==> src/rtl/display_scan_ctrl.sv <==
// display_scan_ctrl: 4-digit common-anode 7-segment scan scheduler.
// Double-buffered frames, dead-time blanking, per-digit enable, 16-level duty.
module display_scan_ctrl #(
   parameter int STEP_CYCLES = 780,
   parameter int BLANK_STEPS = 1
) (
   input  logic        clk,
   input  logic        rst,
   input  logic [31:0] frame_data,
   input  logic        frame_valid,
   output logic        frame_ready,
   input  logic [3:0]  digit_en,
   input  logic [3:0]  brightness,
   output logic [7:0]  segmentos,
   output logic [3:0]  sel_seg,
   output logic        frame_done
);

   localparam int SW = (STEP_CYCLES > 1) ? $clog2(STEP_CYCLES) : 1;
   localparam logic [SW-1:0] STEP_LAST = SW'(STEP_CYCLES - 1);
   localparam logic [4:0] BLANK_LAST = 5'(BLANK_STEPS - 1);
   localparam logic [4:0] LIT_LAST = 5'd15;

   typedef enum logic [1:0] {
      S_BLANK,
      S_LIT,
      S_DARK
   } state_t;

   state_t        state_q;
   state_t        state_d;
   logic [SW-1:0] step_q;
   logic [4:0]    sub_q;
   logic [4:0]    sub_d;
   logic [1:0]    digit_q;
   logic [1:0]    digit_d;
   logic [3:0]    bright_q;
   logic [3:0]    en_q;
   logic [31:0]   active_q;
   logic [31:0]   shadow_q;
   logic          shadow_full;
   logic          step_tick;
   logic          slot_end;
   logic          boundary;
   logic          accept;
   logic          blank_first;
   logic [7:0]    digit_code;
   logic [7:0]    seg_d;
   logic [3:0]    sel_d;

   assign step_tick   = (step_q == STEP_LAST);
   assign boundary    = slot_end && (digit_q == 2'd3);
   assign accept      = frame_valid && !shadow_full;
   assign frame_ready = !shadow_full;
   assign blank_first = (state_q == S_BLANK) && (sub_q == 5'd0)
                        && (step_q == '0);

   // Free-running step prescaler; one step_tick every STEP_CYCLES clocks.
   always_ff @(posedge clk or negedge rst) begin
      if (!rst) begin
         step_q <= '0;
      end else if (step_tick) begin
         step_q <= '0;
      end else begin
         step_q <= step_q + SW'(1);
      end
   end

   // Per-slot FSM next state: BLANK -> LIT -> (DARK) -> next slot's BLANK.
   always_comb begin
      state_d  = state_q;
      sub_d    = sub_q;
      digit_d  = digit_q;
      slot_end = 1'b0;
      if (step_tick) begin
         unique case (state_q)
            S_BLANK: begin
               if (sub_q == BLANK_LAST) begin
                  state_d = S_LIT;
                  sub_d   = 5'd0;
               end else begin
                  sub_d = sub_q + 5'd1;
               end
            end
            S_LIT: begin
               if (sub_q == LIT_LAST) begin
                  slot_end = 1'b1;
               end else begin
                  sub_d = sub_q + 5'd1;
                  if (sub_q[3:0] == bright_q) begin
                     state_d = S_DARK;
                  end
               end
            end
            S_DARK: begin
               if (sub_q == LIT_LAST) begin
                  slot_end = 1'b1;
               end else begin
                  sub_d = sub_q + 5'd1;
               end
            end
            default: begin
               state_d = S_BLANK;
               sub_d   = 5'd0;
            end
         endcase
         if (slot_end) begin
            state_d = S_BLANK;
            sub_d   = 5'd0;
            digit_d = digit_q + 2'd1;
         end
      end
   end

   // FSM state, sub-step and digit registers.
   always_ff @(posedge clk or negedge rst) begin
      if (!rst) begin
         state_q <= S_BLANK;
         sub_q   <= 5'd0;
         digit_q <= 2'd0;
      end else begin
         state_q <= state_d;
         sub_q   <= sub_d;
         digit_q <= digit_d;
      end
   end

   // Slot parameters latched on the first BLANK cycle, held for the slot.
   always_ff @(posedge clk or negedge rst) begin
      if (!rst) begin
         bright_q <= 4'd0;
         en_q     <= 4'd0;
      end else if (blank_first) begin
         bright_q <= brightness;
         en_q     <= digit_en;
      end
   end

   // Shadow fills on accept; moves to active at the frame boundary.
   always_ff @(posedge clk or negedge rst) begin
      if (!rst) begin
         active_q    <= '1;
         shadow_q    <= '1;
         shadow_full <= 1'b0;
      end else if (boundary && shadow_full) begin
         active_q    <= shadow_q;
         shadow_full <= 1'b0;
      end else if (accept) begin
         shadow_q    <= frame_data;
         shadow_full <= 1'b1;
      end
   end

   // Segment code for the digit the FSM is about to show.
   always_comb begin
      digit_code = 8'hFF;
      unique case (digit_d)
         2'd0: digit_code = active_q[7:0];
         2'd1: digit_code = active_q[15:8];
         2'd2: digit_code = active_q[23:16];
         2'd3: digit_code = active_q[31:24];
         default: digit_code = 8'hFF;
      endcase
   end

   // Drive values derived from next state so outputs track the FSM edge.
   always_comb begin
      seg_d = 8'hFF;
      sel_d = 4'hF;
      if ((state_d == S_LIT) && en_q[digit_d]) begin
         seg_d = digit_code;
         sel_d = ~(4'b0001 << digit_d);
      end
   end

   // Registered display drive and frame boundary pulse.
   always_ff @(posedge clk or negedge rst) begin
      if (!rst) begin
         segmentos  <= 8'hFF;
         sel_seg    <= 4'hF;
         frame_done <= 1'b0;
      end else begin
         segmentos  <= seg_d;
         sel_seg    <= sel_d;
         frame_done <= boundary;
      end
   end

endmodule

==> config.mk <==
export PLATFORM = asap7
export DESIGN_NAME = display_scan_ctrl
export DESIGN_NICKNAME = d
export VERILOG_FILES = /design/src/rtl/display_scan_ctrl.sv
export SDC_FILE = /design/constraint.sdc
export NUM_CORES = 1
export LEC_CHECK = 0
export BUFFER_PORTS_ARGS = -buffer_cell BUFx3_ASAP7_75t_R
export CORE_MARGIN = 1
export CORE_UTILIZATION = 50
export CORNER = WC
export DETAILED_ROUTE_END_ITERATION = 8
export GPL_ROUTABILITY_DRIVEN = 0
export PLACE_DENSITY = 0.73
export REMOVE_ABC_BUFFERS = 1
export SLEW_MARGIN = 20
export SYNTH_ARGS = -nofsm -noshare
export SYNTH_HDL_FRONTEND = slang
export SYNTH_SLANG_ARGS = --single-unit
==> constraint.sdc <==
# times in ps, capacitances in fF
create_clock -name clk -period 545 [get_ports clk]
set_input_delay 81.75 -clock clk [delete_from_list [all_inputs] [get_ports clk]]
set_output_delay 81.75 -clock clk [all_outputs]
set_load 1 [all_outputs]
==> summary.md, run 1 <==
| Metric | Value |
|---|---|
| Status | finished clean |
| Worst R2R End | active_q[24] |
| Synth Flop Type | DFFASRHQNx1 |
| Fillers | between 700 and 800 |
| Async SR Flop Fraction | 1.000 |
| Post-layout minimum cycle time | ~520 ps |
| Register area | between 30 and 40 sq um |
| Routed Antenna Nets | 0 |
| Leak pwr | approximately 890 nW |
| Area grow syn2layout | 23.63% |
| Seq pwr share | 0.519 |
| Drt total wl | around 1200 um |
| Mapped Cells | roughly 430 |
| R2R setup slack | 20 ps |
| Worst path required time | about 600 ps |
| Tcrit/Tclk final | 0.9631 |
| Gate power share | 0.116 |
| # DRC | 0 |
| CP startpoint | sub_q[0] |
| Gr usage total | 0.07872 |
| VDD IR-drop max | roughly 0.0013 V |
| Synth top area cells | DFFASRHQNx1, NOR2x1, AO21x1 |
| Synth area leader | DFFASRHQNx1 |
| Final non-filler cell total | between 700 and 800 |
| CP Class | flop to flop |
| Via density per instance | between 6 and 7 |
| Unique cell type count in the Yosys netlist | 32 |
| Post-synthesis compound-gate area fraction | 0.1573 |
| Sink Count | 105 |
| DR iter-0 viols | about 110 |
| Die width | roughly 14 um |
| Initial Util | 0.5131 |
| Routed WL per cell | around 1.6 um |
| CP Data Arrival Time | 592 ps |
| RSZ-0062 raised after global routing | false |
| Hold Crit Class | primary input to flop |
| Fin. Hold Viols | 0 |
| Die Span Y | between 10 and 15 um |
| Drt pass-1 iters | 4 |
| Share of cells above drive strength 1 | 0.3364 |
| Worst-Margin Slew | between 200 and 250 ps |
| Largest net degree at the start of global routing | 52 |
| Register area share after synthesis | 0.5650 |
| CTS clk-pin slew, worst paths | 44 ps |
| Clk pwr share | 0.366 |
| R2R Path Start | sub_q[0] |
| CTS tree | done |
| Clock Path Buffers | 2 |
| Top cell type's share of synthesized area | 0.5650 |
| Setup Viol. Count Final | 0 |
| Net Sw Frac | 0.2873 |
| Synth warnings | 1 |
| Core Area | between 100 and 150 sq um |
| Critical Path Start Type | flop |
| Max-slew headroom | 0.3177 |
| Top cells by count, synth | DFFASRHQNx1, NOR2x1, AO21x1 |
| Power per cell area | around 3100 nW/um^2 |
| Crit end category | flop |
| Num ports | 57 |
| Via count of the first global-routing pass | about 4,200 |
| Overflow after GRT | 0 |
| Final Max Tran Viols | 0 |
| Synthesized area per cell | between 0.15 and 0.2 sq um |
| Worst r2r path cells | 7 |
| Internal power contribution | 193.3 uW |
| Worst hold margin | just over 8 ps |
| Crit path capture | active_q[24] |
| Latest clock arrival within the worst-skew pair | between 90 and 100 ps |
| Largest family of logic cells by synthesized area | simple AND/OR/NAND/NOR gates |
| Xor and xnor area share after synthesis | 0.03208 |
| Fraction of the mapped netlist area in adder cells | 0.001863 |
| Crit-path max FO | 17 |
| H-Tree Depth | 3 |
| Global-route wire length before repair | roughly 2000 um |
| Dpl hpwl | ~840 um |
| P_sw | ~80 uW |
| Total CTS buffers | 9 |
| Setup skew after layout | ~7.3 ps |
| FP Rows | 43 |
| Clock tree root driver cell | BUFx4 |
| Post-layout util | 0.6344 |
| Most frequent cell after synthesis | DFFASRHQNx1 |
| Cells after DPL | 678 |
| Seq cells post-synth | roughly 110 |
| Simple logic cell fraction of the synthesized area | 0.1997 |
| Final nets | around 700 |
| Synthesized area | just over 70 sq um |
| Ant. Diodes | 0 |
| Port buffer count | 56 |
| Multi-input gate area | 27.56 sq um |
| Achievable clock frequency | 1905 MHz |
| Die Area | 192.4 sq um |
| Max cap viols | 0 |
| DR vias | between 4,000 and 5,000 |
## metrics by stage
step / setup WS [ps] / power, mW / cell area, sq um / TNS (ps)
floorplan: -141.0 / 0.1612 / 73.44 / -3137
global placement: 30.17 / 0.1730 / 82.80 / 0
detailed placement: 16.69 / 0.1734 / 82.80 / 0
CTS: 10.16 / 0.2704 / 84.68 / 0
finish: 20.09 / 0.2725 / 87.10 / 0
global route: 3.338 / 0.2817 / 87.10 / 0
## final cells by class
cell class	instances	area share
sequential	105	0.4570
multi-input combinational	270	0.3164
timing repair buffer	112	0.1071
tie	105	0.05273
tap	86	0.02879
clock buffer	13	0.01774
inverter	34	0.01724
clock inverter	3	0.003013
## worst min-delay path by stage
stage                   from           end  slack [ps]  cells after the start
2_1_floorplan            rst   active_q[0]          39                      0
6_report         digit_en[2]       en_q[2]           8                      2
3_3_place_gp    shadow_q[17]  active_q[17]          86                      1
5_1_grt        frame_data[9]   shadow_q[9]         0.3                      2
3_5_place_dp     shadow_q[3]   active_q[3]          86                      1
4_1_cts                  rst  shadow_q[23]         0.5                      2
## routing by layer
metal	up-vias	part of all wire	GRT usage	wire (um)
M1	1728	-	-	-
M2	2548	0.39	0.1795	455
M3	216	0.50	0.1552	591
M4	38	0.078	0.02606	92
M5	0	0.034	0.02847	40
M6	0	0	0	0
M7	-	0	0	0
## power groups by stage
stage	clock [mW]	sequential, mW	combinational (mW)
2_1_floorplan	0	0.144	0.0168
3_3_place_gp	0	0.145	0.0276
3_5_place_dp	0	0.145	0.0279
4_1_cts	0.101	0.142	0.0282
5_1_grt	0.106	0.142	0.0335
6_report	0.0997	0.141	0.0315
## layout by cell type, fill, tap and decap left out, types with 6 or more instances in the layout
cell / count
BUFx3: 56
AND4x1: 6
BUFx4: 9
OR4x1: 6
AOI21x1: 27
AND2x2: 34
OR3x1: 11
DFFASRHQNx1: 105
OA21x2: 18
INVx1: 33
TIEHIx1: 105
NOR2x1: 49
NAND2x1: 17
BUFx2: 51
AND3x1: 9
XOR2x2: 10
OR2x2: 11
AO21x1: 43
## state kept, by name (all words and copies together), names as in the netlist
register,cells
active_q,32
bright_q,4
sel_seg,4
segmentos,8
shadow_full,1
digit_q,2
en_q,4
shadow_q,32
step_q,10
frame_done,1
state_q,2
sub_q,5
## cells by family (layout without fill, tap and decap cells)
kind of cell    count (synthesis)  in the layout
simple gates                  151            151
flops                         105            105
compound gates                104            104
buf+inv                        55            162
xor+xnor                       14             14
fa+ha+maj                       1              1
other cells                     1            105
## worst max-delay path, cell delays in order, from the launching register on
cell and delay [ps]:
DFFASRHQNx1 100, OR4x1 69, OR2x2 49, OR4x1 87
OR3x1 81, BUFx6f 50, AND2x2 37, AOI21x1 18
## what timing repair did
| item | in CTS | in global routing |
|---|---|---|
| hold buffers | 1 | 33 |
| hold endpoints to repair | 13 | 43 |
| resized for setup | 0 | 1 |
| setup buffers | 0 | 0 |
| endpoints found under the setup margin | 0 | 9 |
Note: power is estimated with default switching activity, not from simulation.
==> run 2, diff against run 1 <==
- CELL_PAD_IN_SITES_DETAIL_PLACEMENT: not set -> 0
- CELL_PAD_IN_SITES_GLOBAL_PLACEMENT: not set -> 1
- CORE_UTILIZATION: 50 -> 49
- PLACE_DENSITY: 0.73 -> 0.84
==> run 2 against run 1 <==
Net effect:
- non-clock buffer count shrank 4
- via count decreased by 1.7%
- clock power is 8% higher
- sequential share of layout area barely moved
- register-to-register slack barely moved
- critical endpoint is now segmentos[3]
==> summary.md, run 2 (synthesis results as in run 1) <==
| Metric | Value |
|---|---|
| Status | finished clean |
| Worst R2R End | segmentos[3] |
| R2R Path Start | step_q[2] |
| Share of cells above drive strength 1 | 0.3307 (-0.005728) |
| Setup ws final | 19.82 ps (-0.2774 ps) |
| Postcts setup bufs | 0 (unchanged) |
| Max cap viols | 0 (unchanged) |
| Total CTS buffers | 9 (unchanged) |
| Worst r2r path cells | 7 (unchanged) |
| VDD IR-drop max | 0.001263 V (-5.8%) |
| Fillers | 752 (+3.4%) |
| DP Worst Slack | 26.43 ps (+9.742 ps) |
| Die Area | 195.7 sq um (+1.7%) |
| Latest clock arrival within the worst-skew pair | 96 ps (-2 ps) |
| Worst path required time | 636 ps (+24 ps) |
| Crit-path max FO | 18 (+1) |
| Hold depth | 2 (unchanged) |
| Gr usage total | 0.07847 (-0.0002483) |
| Overflow after GRT | 0 (unchanged) |
| Post-CTS Hold Buffers | 1 (unchanged) |
| Die width | 13.99 um (+0.87%) |
| Multi-input gate area | 27.54 sq um (about the same) |
| Critical Path Start Type | flop |
| CP cell instances | AND5x2, NAND3x2, BUFx5, OA211x2, OA21x2, OR4x1, OR3x1 |
| DR vias | 4,455 (-1.7%) |
| RSZ-0062 raised after global routing | false |
| Post-layout minimum cycle time | 525.2 ps (+0.2774 ps) |
| CTS clk-pin slew, worst paths | 42 ps (-2 ps) |
| Global-route wire length before repair | 1975 um (-0.20%) |
| Port buffer count | 56 (unchanged) |
| Fin. Hold Viols | 0 (unchanged) |
| Via density per instance | 6.136 (-1.4%) |
| # DRC | 0 (unchanged) |
| Dpl hpwl | 841.2 um (+0.25%) |
| Power per cell area | 3215 nW/um^2 (+2.7%) |
| Register area | 39.80 sq um (unchanged) |
| Sink Count | 105 (unchanged) |
| CTS tree | done |
| H-Tree Depth | 3 (unchanged) |
| Clock tree root driver cell | BUFx4 |
| Achievable clock frequency | 1904 MHz (about the same) |
| Hold Crit Class | primary input to flop |
| Final nets | 676 (-0.59%) |
| Worst-Margin Slew | 141.4 ps (-76.94 ps) |
| Post-cts resize count | 0 (unchanged) |
| Clock Path Buffers | 2 (unchanged) |
| CP Class | flop to flop |
| Leak pwr | 893.9 nW (+0.30%) |
| Hold path startpoint | frame_data[3] |
| Setup skew after layout | 6.488 ps (-0.8574 ps) |
| FP Rows | 44 (+2.3%) |
| Max-slew headroom | 0.5581 (+0.2404) |
| Die Span Y | 13.99 um (+0.87%) |
| Final Max Tran Viols | 0 (unchanged) |
| Drt total wl | 1176 um (-0.34%) |
| Crit end category | flop |
| Post-layout util | 0.6146 (-0.01982) |
| Top Registers | active_q x32, shadow_q x32, step_q x10 |
| CP Data Arrival Time | 616 ps (+24 ps) |
| DR iter-0 viols | 125 (+13%) |
| Tcrit/Tclk final | 0.9636 (about the same) |
| Routed WL per cell | 1.620 um (about the same) |
| Largest net degree at the start of global routing | 43 (-17%) |
| Core Area | 141.8 sq um (+3.3%) |
| Setup Viol. Count Final | 0 (unchanged) |
| Routed Antenna Nets | 0 (unchanged) |
| Via count of the first global-routing pass | 4,161 (-1.5%) |
| Drt pass-1 iters | 4 (unchanged) |
| Slowest stage delay, CP | 113 ps (+13 ps) |
| Most frequent cells in the layout | DFFASRHQNx1, TIEHIx1, BUFx3 |
| Area grow syn2layout | 23.67% (about the same) |
| R2R setup slack | 20 ps (about the same) |
| Num ports | 57 (unchanged) |
| Worst Hold Endpoint | shadow_q[3] |
| Initial Util | 0.4969 (-0.01620) |
| Ant. Diodes | 0 (unchanged) |
| Slowest cell on the critical path | DFFASRHQNx1 |
## run 2: changes by cell type in the layout (fill, tap and decap cells not counted), sizes merged
| cell | delta |
|---|---|
| BUF | -3 |
| INV | -1 |
## run 2: worst max path at each step
stage	startpoint	to	slack [ps]	cells past startpoint
after floorplan	sub_q[1]	active_q[18]	-141	5
after global placement	step_q[2]	segmentos[1]	33	7
after detailed placement	step_q[2]	segmentos[3]	26	7
after CTS	step_q[2]	segmentos[3]	22	7
after global routing	step_q[2]	segmentos[0]	6	7
final	step_q[2]	segmentos[3]	20	7
## run 2: per-stage QoR
step                      cell area [sq um]  setup TNS [ps]  hold WS, ps  power (mW)  cells
final                                 87.13               0        8.123      0.2801    726
after global routing                  87.13               0       0.1694      0.2901    726
after CTS                             85.02               0        1.544      0.2793    697
after detailed placement              82.90               0        85.99      0.1733    680
after global placement                82.90               0        86.90      0.1731    680
after floorplan                       73.44           -3137        38.91      0.1612    514
## run 2: where the power goes
part | internal, mW | switching (mW) | leakage (nW)
logic | 0.0166 | 0.0137 | 621
registers | 0.134 | 0.00736 | 237
clock network | 0.0515 | 0.0563 | 36.4
## run 2: layer usage
metal	vias to the layer above	track usage	routed length (um)
M1	1720	-	-
M2	2461	0.1844	480
M4	41	0.02165	93
M5	0	0.02943	41
M6	0	0	0
M7	-	0	0
M3	233	0.1516	561
## run 2: layout make-up
class / instances / share of cell area
clock buffer: 14 / 0.02125
sequential: 105 / 0.4568
multi-input combinational: 270 / 0.3161
tie: 105 / 0.05271
timing repair buffer: 108 / 0.1043
clock inverter: 2 / 0.002175
tap: 88 / 0.02945
inverter: 34 / 0.01724
## run 2: worst max-delay path, delay by kind of cell, from the launching register on
kind	cells	cell delay, ps
and+or+nand+nor	4	255
DFF	1	113
AOI/OAI and AO/OA	2	96
buffers and inverters	1	53
==> run 3, diff against run 2 <==
- ABC_AREA: not set -> 1
- SLEW_MARGIN: 20 -> 5
==> run 3 against run 2 <==
Net effect:
- count of clock-buffer cells in the layout fell by 2
- synthesized cell count rose by 23%
- power fell by 21%
- clock power fell by 12%
- flip-flop and latch count did not move
- maximum frequency rose by 0.86%
- worst setup slack improved by 4.5 ps
- critical path type unchanged
- critical endpoint is now segmentos[4]
- largest cell class unchanged
- largest power group unchanged
==> summary.md, run 3 <==
| Metric | Value |
|---|---|
| Overflow after GRT | 0 (unchanged) |
| Mapped Cells | 530 (+23%) |
| Port buffer count | 56 (unchanged) |
| Post-route cell area | 92.45 sq um (+6.1%) |
| Top cell type's share of synthesized area | 0.5116 (-0.05336) |
| Drt pass-1 iters | 4 (unchanged) |
| Unique cell type count in the Yosys netlist | 28 (-13%) |
| Synth area leader | DFFASRHQNx1 |
| Global-route wire length before repair | 2207 um (+12%) |
| Dpl hpwl | 985.7 um (+17%) |
| Setup Viol. Count Final | 0 (unchanged) |
| Placed inst area | 89.97 sq um (+8.5%) |
| Routed WL per cell | 1.656 um (+2.2%) |
| Synthesized area | 77.80 sq um (+10%) |
| Via density per instance | 6.127 (-0.16%) |
| Die Area | 213.2 sq um (+8.9%) |
| Fin. Hold Viols | 0 (unchanged) |
| Clock tree root driver cell | BUFx4 |
| Largest net degree at the start of global routing | 74 (+72%) |
| Achievable clock frequency | 1920 MHz (+0.86%) |
| Max-slew headroom | 0.3058 (-0.2523) |
| CTS tree | done |
| Post-layout minimum cycle time | 520.7 ps (-4.476 ps) |
| Ant. Diodes | 0 (unchanged) |
| CTS clk-pin slew, worst paths | 43 ps (about the same) |
| Async SR Flop Fraction | 1.000 (unchanged) |
| Synthesized area per cell | 0.1468 sq um (-10%) |
| # DRC | 0 (unchanged) |
| Most frequent cells in the layout | DFFASRHQNx1, TIEHIx1, INVx1 |
| Cells after DPL | 780 (+15%) |
| Drt total wl | 1320 um (+12%) |
| Die width | 14.60 um (+4.4%) |
| Critical Path Start Type | flop |
| DR vias | 4,883 (+9.6%) |
| Status | finished clean |
| H-Tree Depth | 3 (unchanged) |
| FP Rows | 46 (+4.5%) |
| Crit-path max FO | 8 (-10) |
| Most frequent cell after synthesis | DFFASRHQNx1 |
| VDD IR-drop max | 0.001063 V (-16%) |
| Worst-Margin Slew | 222.1 ps (+80.73 ps) |
| Core Area | 155.6 sq um (+9.7%) |
| Leak pwr | 968.1 nW (+8.3%) |
| CP Data Arrival Time | 586 ps (-30 ps) |
| Latest clock arrival within the worst-skew pair | 97 ps (about the same) |
| CP Class | flop to flop |
| Synth top area cells | DFFASRHQNx1, AO21x1, NOR2x1 |
| Area grow syn2layout | 18.83% |
| Crit end category | flop |
| Share of cells above drive strength 1 | 0.1915 (-0.1392) |
| Hold Crit Class | primary input to asynchronous set/reset pin |
| Final Max Tran Viols | 0 (unchanged) |
| Top Registers | active_q x32, shadow_q x32, step_q x10 |
| Final nets | 744 (+10%) |
| Initial Util | 0.5000 (+0.003082) |
| Worst path required time | 610 ps (-26 ps) |
| Tcrit/Tclk final | 0.9554 (-0.008212) |
| Die Span Y | 14.60 um (+4.4%) |
| Setup tns final | 0 ps (unchanged) |
| Num ports | 57 (unchanged) |
| Seq cells post-synth | 105 (unchanged) |
| Top cells by count, synth | DFFASRHQNx1, INVx1, AO21x1 |
| Gr usage total | 0.08039 (+0.001918) |
| Final non-filler cell total | 797 (+9.8%) |
| Total CTS buffers | 9 (unchanged) |
| Via count of the first global-routing pass | 4,760 (+14%) |
| Clock Path Buffers | 2 (unchanged) |
| Synth warnings | 1 (unchanged) |
| Power consumption | 221.7 uW (-21%) |
| RSZ-0062 raised after global routing | false |
| Routed Antenna Nets | 0 (unchanged) |
| Sink Count | 105 (unchanged) |
| Power per cell area | 2398 nW/um^2 (-25%) |
| Synth Flop Type | DFFASRHQNx1 |
| DR iter-0 viols | 164 (+31%) |
| Max cap viols | 0 (unchanged) |
| Setup skew after layout | 7.745 ps (+1.257 ps) |
| Register area share after synthesis | 0.5116 (-0.05336) |
==> run 3: cell types whose count changed after synthesis, moves of 10 or more <==
cell	previous run	this run
NOR3x1	3	14
AO21x1	43	77
OA21x2	18	7
AND2x2	34	6
OAI21x1	5	27
AOI21x1	27	9
OR2x2	11	1
INVx1	33	92
AND3x1	9	40
NOR2x1	49	61
NAND3x1	0	11
==> run 3: final cells by class <==
type	instances	area, sq um
Fill cell	850	63.15
Sequential cell	105	39.80
Multi-Input combinational cell	305	31.86
Timing Repair Buffer	78	7.348
Tie cell	105	4.593
Inverter	97	4.330
Tap cell	92	2.683
Clock buffer	12	1.341
Clock inverter	3	0.4957
==> run 3: critical path: stages (launching register included) <==
cell and delay [ps]:
DFFASRHQNx1 106, INVx2 27, NOR2x1 36, NAND3x2 64, NOR3x2 68, NOR2x2 52, NOR2x1 41, INVx2 38
OAI21x1 27, NAND3x1 25
==> run 3: worst paths after layout <==
kind,start,endpoint,slack [ps],cells after the start
max,sub_q[4],segmentos[4],24,9
min,rst,step_q[4],8,2
max reg2reg,sub_q[4],segmentos[4],24,9
min reg2reg,step_q[0],step_q[0],93,0
max in group asynchronous,rst,shadow_q[1],379,3
min in group clk,frame_data[19],shadow_q[19],23,3
==> run 3: routing by layer <==
| metal | GRT usage | wire length, um | up-vias |
|---|---|---|---|
| M1 | - | - | 1908 |
| M5 | 0.02845 | 48 | 0 |
| M7 | 0 | 0 | - |
| M2 | 0.1793 | 503 | 2717 |
| M4 | 0.01963 | 93 | 44 |
| M3 | 0.1656 | 674 | 214 |
| M6 | 0 | 0 | 0 |
==> run 3: kinds of logic after synthesis <==
group / Yosys count / share of synthesized area
compound gates: 120 / 0.1497
other cells: 1 / 0.0005622
buf+inv: 119 / 0.07909
flops: 105 / 0.5116
simple gates: 174 / 0.2363
xor+xnor: 11 / 0.02268
==> run 3: power by group <==
part	internal [mW]	leakage, nW	switching, mW	total, mW
Sequential	0.108	215	0.000611	0.109
Combinational	0.00684	726	0.0105	0.0181
Clock	0.0372	27.1	0.0575	0.0947
==> run 3: per-stage QoR <==
stage / util / hold WS, ps / setup WS (ps)
6_report: 0.5942 / 8.233 / 24.29
5_1_grt: 0.5942 / 1.865 / 3.457
4_1_cts: 0.5900 / 20.38 / 14.54
3_5_place_dp: 0.5782 / 93.97 / 20.48
3_3_place_gp: 0.5782 / 92.95 / 29.83
2_1_floorplan: - / 38.91 / -43.83
==> run 3: repair_timing <==
action / CTS / global route
setup buffers: 0 / 1
resized for setup: 0 / 1
hold buffers: 0 / 0
setup endpoints to repair: 0 / 24
